## src/rtl/mult_pkg.sv

```systemverilog
// Shared definitions for the iterative shift-add multiplier: FSM states,
// default operand width and iteration-counter sizing.
package mult_pkg;

  localparam int MULT_WIDTH = 32;

  typedef enum logic [1:0] {
    MS_IDLE = 2'd0,
    MS_CALC = 2'd1,
    MS_DONE = 2'd2
  } mult_state_e;

  // Counter must be able to hold WIDTH itself.
  function automatic int cnt_width(input int width);
    return $clog2(width + 1);
  endfunction

endpackage

```

## src/rtl/mult_unit_cond_neg.sv

```systemverilog
// Conditional two's-complement negate: y = neg ? -x : x.
module cond_neg #(
  parameter int W = 32
) (
  input  logic [W-1:0] x,
  input  logic         neg,
  output logic [W-1:0] y
);

  assign y = neg ? (~x + W'(1)) : x;

endmodule

```

## src/rtl/mult_unit.sv

```systemverilog
// Iterative shift-add multiplier (mult/multu) producing a 2*WIDTH-bit product
// in hi/lo. Define MULT_EARLY_TERM_EN to stop as soon as the remaining multiplier bits are zero.
module mult_unit
  import mult_pkg::*;
#(
  parameter int WIDTH = MULT_WIDTH
) (
  input  logic             clk,
  input  logic             reset,
  input  logic             start,
  input  logic             mult_sign,
  input  logic [WIDTH-1:0] a,
  input  logic [WIDTH-1:0] b,
  output logic             busy,
  output logic             done,
  output logic [WIDTH-1:0] hi,
  output logic [WIDTH-1:0] lo
);

  localparam int CW = cnt_width(WIDTH);

  mult_state_e      state_q, state_d;
  logic [2*WIDTH-1:0] mcand_q, mcand_d;
  logic [2*WIDTH-1:0] acc_q, acc_d;
  logic [WIDTH-1:0] mplier_q, mplier_d;
  logic [CW-1:0]    cnt_q, cnt_d;
  logic             neg_q, neg_d;
  logic [WIDTH-1:0] hi_q, hi_d;
  logic [WIDTH-1:0] lo_q, lo_d;

  logic [WIDTH-1:0]   a_mag, b_mag;
  logic [2*WIDTH-1:0] acc_next, prod;
  logic [WIDTH-1:0]   mplier_next;
  logic               last;

  cond_neg #(.W(WIDTH)) u_neg_a (.x(a), .neg(mult_sign & a[WIDTH-1]), .y(a_mag));
  cond_neg #(.W(WIDTH)) u_neg_b (.x(b), .neg(mult_sign & b[WIDTH-1]), .y(b_mag));
  cond_neg #(.W(2*WIDTH)) u_neg_p (.x(acc_next), .neg(neg_q), .y(prod));

  always_comb begin
    // NOTE: every signal gets a default before the case so no path leaves it unassigned (no latches).
    state_d  = state_q;
    mcand_d  = mcand_q;
    acc_d    = acc_q;
    mplier_d = mplier_q;
    cnt_d    = cnt_q;
    neg_d    = neg_q;
    hi_d     = hi_q;
    lo_d     = lo_q;

    acc_next    = acc_q + (mplier_q[0] ? mcand_q : '0);
    mplier_next = mplier_q >> 1;
    last        = (cnt_q == CW'(1));
`ifdef MULT_EARLY_TERM_EN
    last        = last || (mplier_next == '0);
`endif

    unique case (state_q)
      MS_IDLE, MS_DONE: begin
        state_d = MS_IDLE;
        if (start) begin
          state_d  = MS_CALC;
          mcand_d  = {{WIDTH{1'b0}}, a_mag};
          mplier_d = b_mag;
          neg_d    = mult_sign & (a[WIDTH-1] ^ b[WIDTH-1]);
          cnt_d    = CW'(WIDTH);
          acc_d    = '0;
        end
      end
      MS_CALC: begin
        acc_d    = acc_next;
        mcand_d  = mcand_q << 1;
        mplier_d = mplier_next;
        cnt_d    = cnt_q - CW'(1);
        if (last) begin
          {hi_d, lo_d} = prod;
          state_d      = MS_DONE;
        end
      end
      default: state_d = MS_IDLE;
    endcase
  end

  // NOTE: state registers use non-blocking assignments so every flop samples pre-edge values.
  always_ff @(posedge clk or posedge reset) begin
    if (reset) begin
      state_q  <= MS_IDLE;
      mcand_q  <= '0;
      acc_q    <= '0;
      mplier_q <= '0;
      cnt_q    <= '0;
      neg_q    <= 1'b0;
      hi_q     <= '0;
      lo_q     <= '0;
    end else begin
      state_q  <= state_d;
      mcand_q  <= mcand_d;
      acc_q    <= acc_d;
      mplier_q <= mplier_d;
      cnt_q    <= cnt_d;
      neg_q    <= neg_d;
      hi_q     <= hi_d;
      lo_q     <= lo_d;
    end
  end

  assign busy = (state_q == MS_CALC);
  assign done = (state_q == MS_DONE);
  assign hi   = hi_q;
  assign lo   = lo_q;

endmodule

```

## config.mk

```make
export PLATFORM = asap7
export DESIGN_NAME = mult_unit
export DESIGN_NICKNAME = d
export VERILOG_FILES = /design/src/rtl/mult_pkg.sv /design/src/rtl/mult_unit_cond_neg.sv /design/src/rtl/mult_unit.sv
export SDC_FILE = /design/constraint.sdc
export NUM_CORES = 1
export LEC_CHECK = 0
export BUFFER_PORTS_ARGS = -buffer_cell BUFx2_ASAP7_75t_R
export CORE_ASPECT_RATIO = 1.5
export CORE_MARGIN = 2
export CORE_UTILIZATION = 55
export CORNER = BC
export DETAILED_ROUTE_END_ITERATION = 6
export PLACE_DENSITY = 0.75
export SLEW_MARGIN = 20
export SYNTH_ARGS = -nofsm -noshare
export SYNTH_HDL_FRONTEND = slang
export SYNTH_HIERARCHICAL = 1
export SYNTH_MINIMUM_KEEP_SIZE = 0
export SYNTH_SLANG_ARGS = --single-unit
```

## constraint.sdc

```tcl
# times in ps, capacitances in fF
create_clock -name clk -period 710 [get_ports clk]
set_input_delay 106.5 -clock clk [delete_from_list [all_inputs] [get_ports clk]]
set_output_delay 106.5 -clock clk [all_outputs]
set_load 2 [all_outputs]
```

==> flow_summary.toml, run 1 <==
[outcome]
status = "finished, final reports clean"

[synthesis]
synth-seq-area-share_pct = 27.42
synth_cell_types = 53
synth.avg_cell_area_um2 = 0.1287
synth_warnings = 35
synth.ff_latch_count = 233
synth_area_um2 = 322.1
postSynthCellCount = 2502

[cells_and_area]
fin_area_um2 = 342.1
drive_gt1_share_pct = 35.74
final_cells = 2943
fin_nets = 2787
num_antenna_cells = 0
syn_to_final_growth_pct = 6.211
n_fill_cell = 3085

[job]
cap_violations = 0

[timing]
rsz0062_at_grt = "no"
relSlewSlack_pct = 28.56
setup_tns_ps = 0
post-route-period-util_pct = 79.46
fin_skew_ps = 8.360
max_freq_mhz = 1772
finalSetupViolCount = 0
final_hold_viol_count = 0
period_minus_slack_ps = 564.2
worst_slew_pin_slew_ps = 228.6
final_max_slew_viol_count = 0

[detailed_routing]
drc_errors = 0
drtAntennaViolNets = 0
dr.pass1.iters = 5
drt-total-wl_mm = 8.536
wl_per_cell_um = 2.900
drt_iter0_drc = 730
vias = 25400
wl_m4_um = 812
wl_m2_mm = 2.470
dr_wl_m3_mm = 4.634
via_per_inst = 8.632

[power_and_ir_drop]
p_switching_mw = 2.126
combPwrFrac_pct = 67.8
power_mw = 4.826
p_leak_nw = 199.7
powerDensity_mw_per_mm2 = 14110
ir_drop_mv = 4.552
p_sw_share_pct = 44.05
internal_power_mw = 2.700
p_seq_share_pct = 24.0
power.share.clock_pct = 8.2

[setup_path]
crit_type = "reg -> reg"
endpoint_kind = "register"
critPathRequiredTime_ps = 762
path_max_fanout = 48
arrival_ps = 616
crit_path_start_kind = "register"

[clock_network]
clock_latency_ps = 68
ctsResizeCount = 0
htreeDepth = 1
numCtsBuffers = 14
clockBufferDepth = 3
cts_root_buf = "BUFx8"
cts_setup_buffers = 0
cts_hold_buf = 0
cts_sinks = 233
cts_tree = "built"
clkTransAtPathRegs_ps = 15

[global_route]
grt_pass1_wl_mm = 12.70
grt.total_usage_pct = 12.26
grt_max_degree = 121
grt_overflow = 0
first_global_vias = 22610

[place]
dpl_cell_area_um2 = 335.9
port_buffers = 133
gp_congestion = 0.6751
place.detailed.hpwl_mm = 6.592
dp_cells = 2918

[die]
die-area_um2 = 799.1
die_h_um = 33.64
die_w_um = 23.76
start_util_pct = 55.68
num_io_pins = 134
fp.coreArea_um2 = 578.5
placementRows = 109

[hold_path]
hold_path_class = "reg -> reg"
[per-stage QoR]
step | setup WS (ps) | hold WS, ps | util (%)
6_report | 145.8 | 42.69 | 59.13
5_1_grt | 142.3 | 43.27 | 59.13
4_1_cts | 161.9 | 42.72 | 59.02
3_5_place_dp | 164.0 | 41.72 | 58.06
3_3_place_gp | 164.7 | 42.93 | 58.06
2_1_floorplan | 89.59 | 37.34 | -
[layout by cell type, fill, tap and decap left out, types with 96 or more instances in the layout]
cell type / synthesis / layout
INVx1: 233 / 229
DFFASRHQNx1: 233 / 233
TIEHIx1: 1 / 233
OA21x2: 176 / 176
NOR2x1: 97 / 96
NAND2x1: 99 / 97
BUFx2: 166 / 133
XNOR2x2: 155 / 155
AND2x2: 124 / 124
XOR2x2: 132 / 132
AO21x1: 273 / 273
AO32x1: 171 / 171
[power by group through the flow]
stage               clock network, mW  registers (mW)  logic (mW)
finish                          0.396            1.16        3.27
global route                    0.412            1.17        3.37
CTS                             0.398            1.15        3.25
detailed placement                  0            1.16        3.24
global placement                    0            1.16        3.22
floorplan                           0           0.988        3.01
[final cells by class]
type / count / area (um^2) / area share (%)
clock buffers: 20 / 5.307 / 1.551
clock inverters: 3 / 0.2624 / 0.07672
inverters: 234 / 10.32 / 3.018
multi-input cells: 1847 / 209.0 / 61.09
flip-flops and latches: 233 / 88.33 / 25.82
well taps: 218 / 6.357 / 1.858
tie cells: 233 / 10.19 / 2.979
repair buffers: 155 / 12.32 / 3.602
[state kept, by name, indices dropped and copies added, names as in the netlist]
| register | flops |
|---|---|
| cnt_q | 6 |
| hi | 32 |
| lo | 32 |
| acc_q | 64 |
| neg_q | 1 |
| mcand_q | 64 |
| state_q | 2 |
| mplier_q | 32 |
[path summary, 6_finish.rpt]
kind,from,endpoint,slack [ps],cells past startpoint
min,mcand_q[63],mcand_q[63],43,1
max reg2reg,mplier_q[0],hi[31],146,16
max in group asynchronous,reset,acc_q[20],471,3
min in group asynchronous,reset,lo[2],54,2
max,mplier_q[0],hi[31],146,16
min reg2reg,mcand_q[63],mcand_q[63],43,1
[cell usage after synthesis (all sizes together)]
cell	instances	area (um^2)
AO21	273	23.88
INV	234	10.25
DFFASRHQN	233	88.33
BUF	187	14.64
OA21	176	17.96
AO32	171	19.95
XNOR2	160	25.73
XOR2	144	23.27
AND2	124	10.85
OR4	100	10.34
NAND2	99	8.661
NOR2	97	8.486
OR3	97	8.850
OR2	80	7.028
AND3	37	3.281
OR5	37	4.345
AOI21	31	3.616
MAJ	31	4.068
OAI22	31	4.520
OAI21	25	2.916
AND4	24	2.449
OA211	21	2.449
OA31	20	4.374
AO221	17	2.493
AO31	10	2.333
AO22	7	0.9185
NAND3	6	0.9623
AO211	5	1.166
AOI221	5	1.021
OA22	4	0.5832
AND5	3	0.3499
NOR3	3	0.4811
AOI211	2	0.3499
AOI22	2	0.2916
OA222	2	0.3499
AO33	1	0.1458
FA	1	0.2041
OA33	1	0.1458
TIEHI	1	0.04374
[kinds of logic after synthesis]
kind of cell	count (synthesis)	share of synthesized area (%)
AND/OR/NAND/NOR	707	20.52
flip-flops	233	27.42
adder cells (fa/ha/maj)	32	1.326
buffers and inverters	421	7.727
AO/OA/AOI/OAI	804	27.78
XOR/XNOR	304	15.22
other	1	0.01358
[worst max-delay path: stages, from the launching register on]
cell and delay [ps]:
DFFASRHQNx1 59, BUFx3 37, NOR2x1 27, XNOR2x2 36, AO32x1 30, AND2x2 20
AND2x2 17, AO221x1 27, AO221x1 28, AO31x2 21, XOR2x2 29, OR5x1 45
OR4x1 32, OR5x1 35, OA31x2 19, XOR2x2 24, OA21x2 15
[per-layer routing]
metal / global-route usage (%) / part of all wire, % / vias to the layer above
M6: 0 / 0 / 4
M5: 5.605 / 7.2 / 4
M1: - / - / 9113
M4: 2.052 / 9.5 / 290
M3: 28.13 / 54 / 1875
M2: 23.30 / 29 / 14120
M7: 0 / 0.047 / -
No activity file was read; power rests on OpenSTA's default activity.
==> inputs of run 2 (changes only) <==
- ABC_AREA: unset -> 1
- PLACE_DENSITY: 0.75 -> 0.78
- clock period: 710 -> 480 ps (I/O delays scaled with it)
==> flow_summary.toml, run 2 <==
[cells_and_area]
final_cell_mix = "INVx1, NAND2x1, NOR2x1, OAI21x1"
num_antenna_cells = 0
drive_gt1_share_pct = 20.54
final_common_cell = "INVx1"
syn_to_final_growth_pct = 11.73
reg_top3 = "acc_q: 64 flops, mcand_q: 64 flops"
fin_area_um2 = 393.7
n_fill_cell = 3335
fin_nets = 3512
fin_util_pct = 62.17

[timing]
fin_hold_ws_ps = 7.459
final_max_slew_viol_count = 0
setup_tns_ps = 0
post-route-period-util_pct = 98.35
fin_ws_ps = 7.907
rsz0062_at_grt = "no"
final_hold_viol_count = 0
relSlewSlack_pct = 34.02
fin_skew_ps = 6.598
max_freq_mhz = 2118
period_minus_slack_ps = 472.1
finalSetupViolCount = 0
worst_slew_pin_slew_ps = 211.1

[setup_path]
r2r-start = "mplier_q[0]"
critPathLaunch = "mplier_q[0]"
path_max_fanout = 14
crit_path_start_kind = "register"
endpoint_kind = "register"
arrival_ps = 522
critPathRequiredTime_ps = 530
crit_type = "reg -> reg"
rrSetupSlack_ps = 8

[global_route]
grt_max_degree = 115
grt.total_usage_pct = 11.40
grt_pass1_wl_mm = 12.90
first_global_vias = 25140
grt_overflow = 0

[die]
fp.coreArea_um2 = 633.3
num_io_pins = 134
die-area_um2 = 863.3
placementRows = 114
die_h_um = 35.00
start_util_pct = 55.64
die_w_um = 24.67

[hold_path]
hold_path_class = "in -> async"

[detailed_routing]
drt-total-wl_mm = 8.412
dr_wl_m3_mm = 4.603
vias = 26530
via_per_inst = 7.210
drtAntennaViolNets = 0
drt_iter0_drc = 615
wl_per_cell_um = 2.286
wl_m2_mm = 2.634
drc_errors = 0
wl_m4_um = 744
dr.pass1.iters = 4

[power_and_ir_drop]
powerDensity_mw_per_mm2 = 18880
p_switching_mw = 3.638
internal_power_mw = 3.793
p_leak_nw = 227.8
p_seq_share_pct = 18.4
p_sw_share_pct = 48.95
power.share.clock_pct = 8.0
ir_drop_mv = 7.267
combPwrFrac_pct = 73.7

[synthesis]
postSynthCellCount = 2989
synth_warnings = 35
synth.avg_cell_area_um2 = 0.1179
synth_cell_types = 39
synthArstFlopShare_pct = 100.0
synth_comb_area_leader = "simple AND/OR/NAND/NOR gates"
ys.flop_type = "DFFASRHQNx1"
synth-seq-area-share_pct = 25.07
synth_compound_area_share_pct = 22.89
synth.area.top_cells = "DFFASRHQNx1, NAND2x1, NOR2x1"
synth.ff_latch_count = 233
synth_area_um2 = 352.4
synthAdderAreaFrac_pct = 0.09517
synth_top_cell_by_area = "DFFASRHQNx1"
synthSimpleGateAreaFrac_pct = 32.22
synth_top_area_share_pct = 25.07
synth.most_common_cell = "INVx1"
synthTopCellsByCount = "INVx1, NAND2x1, NOR2x1"
synth_xor_area_share_pct = 11.09

[clock_network]
numCtsBuffers = 14
cts_hold_buf = 0
clkTransAtPathRegs_ps = 15
clock_latency_ps = 67
clockBufferDepth = 3
cts_sinks = 233
htreeDepth = 1
cts_tree = "built"
cts_root_buf = "BUFx8"

[outcome]
status = "finished, final reports clean"

[place]
gp_congestion = 0.6394
dpl_cell_area_um2 = 385.3
place.detailed.hpwl_mm = 7.168
place_worst_setup_slack_ps = 10.08
port_buffers = 133

[job]
cap_violations = 0
run 2: changes by cell type in the layout (fill, tap and decap cells not counted), sizes merged, moves of 77 or more:
cell   delta
AOI21   +152
XNOR2   -123
NOR2    +379
INV     +269
OA21    -174
OR4     -100
NAND2   +407
BUF     +144
AND3     +94
OR3      -97
AO32    -120
OAI21   +247
AND2     -77
AO21    -167
run 2: worst max-delay path: stages (launching register included):
cell	delay, ps
DFFASRHQNx1	43
BUFx6f	21
BUFx6f	23
NOR2x1	20
XOR2x2	32
NOR2x1	13
NAND2x1	19
INVx1	11
AND2x2	20
NAND2x1	15
INVx1	9
NAND2x1	18
AOI21x1	12
OAI21x1	12
NAND2x1	11
INVx1	18
NOR2x1	17
NAND2x1	16
NOR2x1	15
NAND2x1	16
NOR2x1	11
AOI21x1	14
XOR2x2	31
AND3x1	17
AO21x1	13
run 2: layer usage:
metal  share of wire [%]  global-route usage, %
M3                    55                  26.64
M4                   8.8                  1.771
M7                     0                      0
M2                    31                  22.53
M6                     0                      0
M5                   5.1                  3.822
run 2: repair_timing:
| item | 4_1_cts | 5_1_grt |
|---|---|---|
| setup buffers | 0 | 7 |
| endpoints found under the setup margin | 0 | 16 |
| gates resized for setup | 0 | 12 |
run 2: cell families (layout without fill, tap and decap cells):
| kind of cell | Yosys count | count (layout) |
|---|---|---|
| simple gates | 1214 | 1214 |
| compound gates | 697 | 697 |
| buf+inv | 599 | 829 |
| xor+xnor | 243 | 243 |
| flops | 233 | 233 |
| fa+ha+maj | 2 | 2 |
| other cells | 1 | 233 |
run 2: area by class of cell:
class                      count  area [um^2]  area share, %
tie                          233        10.19          2.589
sequential                   233        88.33          22.44
clock inverter                 6        1.545         0.3926
clock buffer                  18        5.016          1.274
inverter                     504        22.34          5.674
tap                          228        6.648          1.689
timing repair buffer         301        25.73          6.537
multi-input combinational   2156        233.9          59.41
run 2: through the flow:
stage          cells  power (mW)
2_1_floorplan   3221       5.932
3_3_place_gp    3646       6.731
3_5_place_dp    3646       6.796
4_1_cts         3670       7.386
5_1_grt         3679       7.671
6_report        3679       7.431
run 2: worst paths after layout:
path                       cells after the start      endpoint
min in group clk                               2  mplier_q[31]
hold reg to reg                                1     acc_q[32]
max in group asynchronous                      4        lo[21]
hold / removal                                 2  mplier_q[15]
setup / recovery                              24        hi[13]
setup reg to reg                              24        hi[13]
run 2: power by group through the flow:
stage               sequential [mW]  combinational (mW)  clock, mW
finish                         1.36                5.47      0.593
global route                   1.38                5.67      0.621
CTS                            1.37                5.42      0.599
detailed placement             1.38                5.42          0
global placement               1.38                5.35          0
floorplan                      1.36                4.57          0
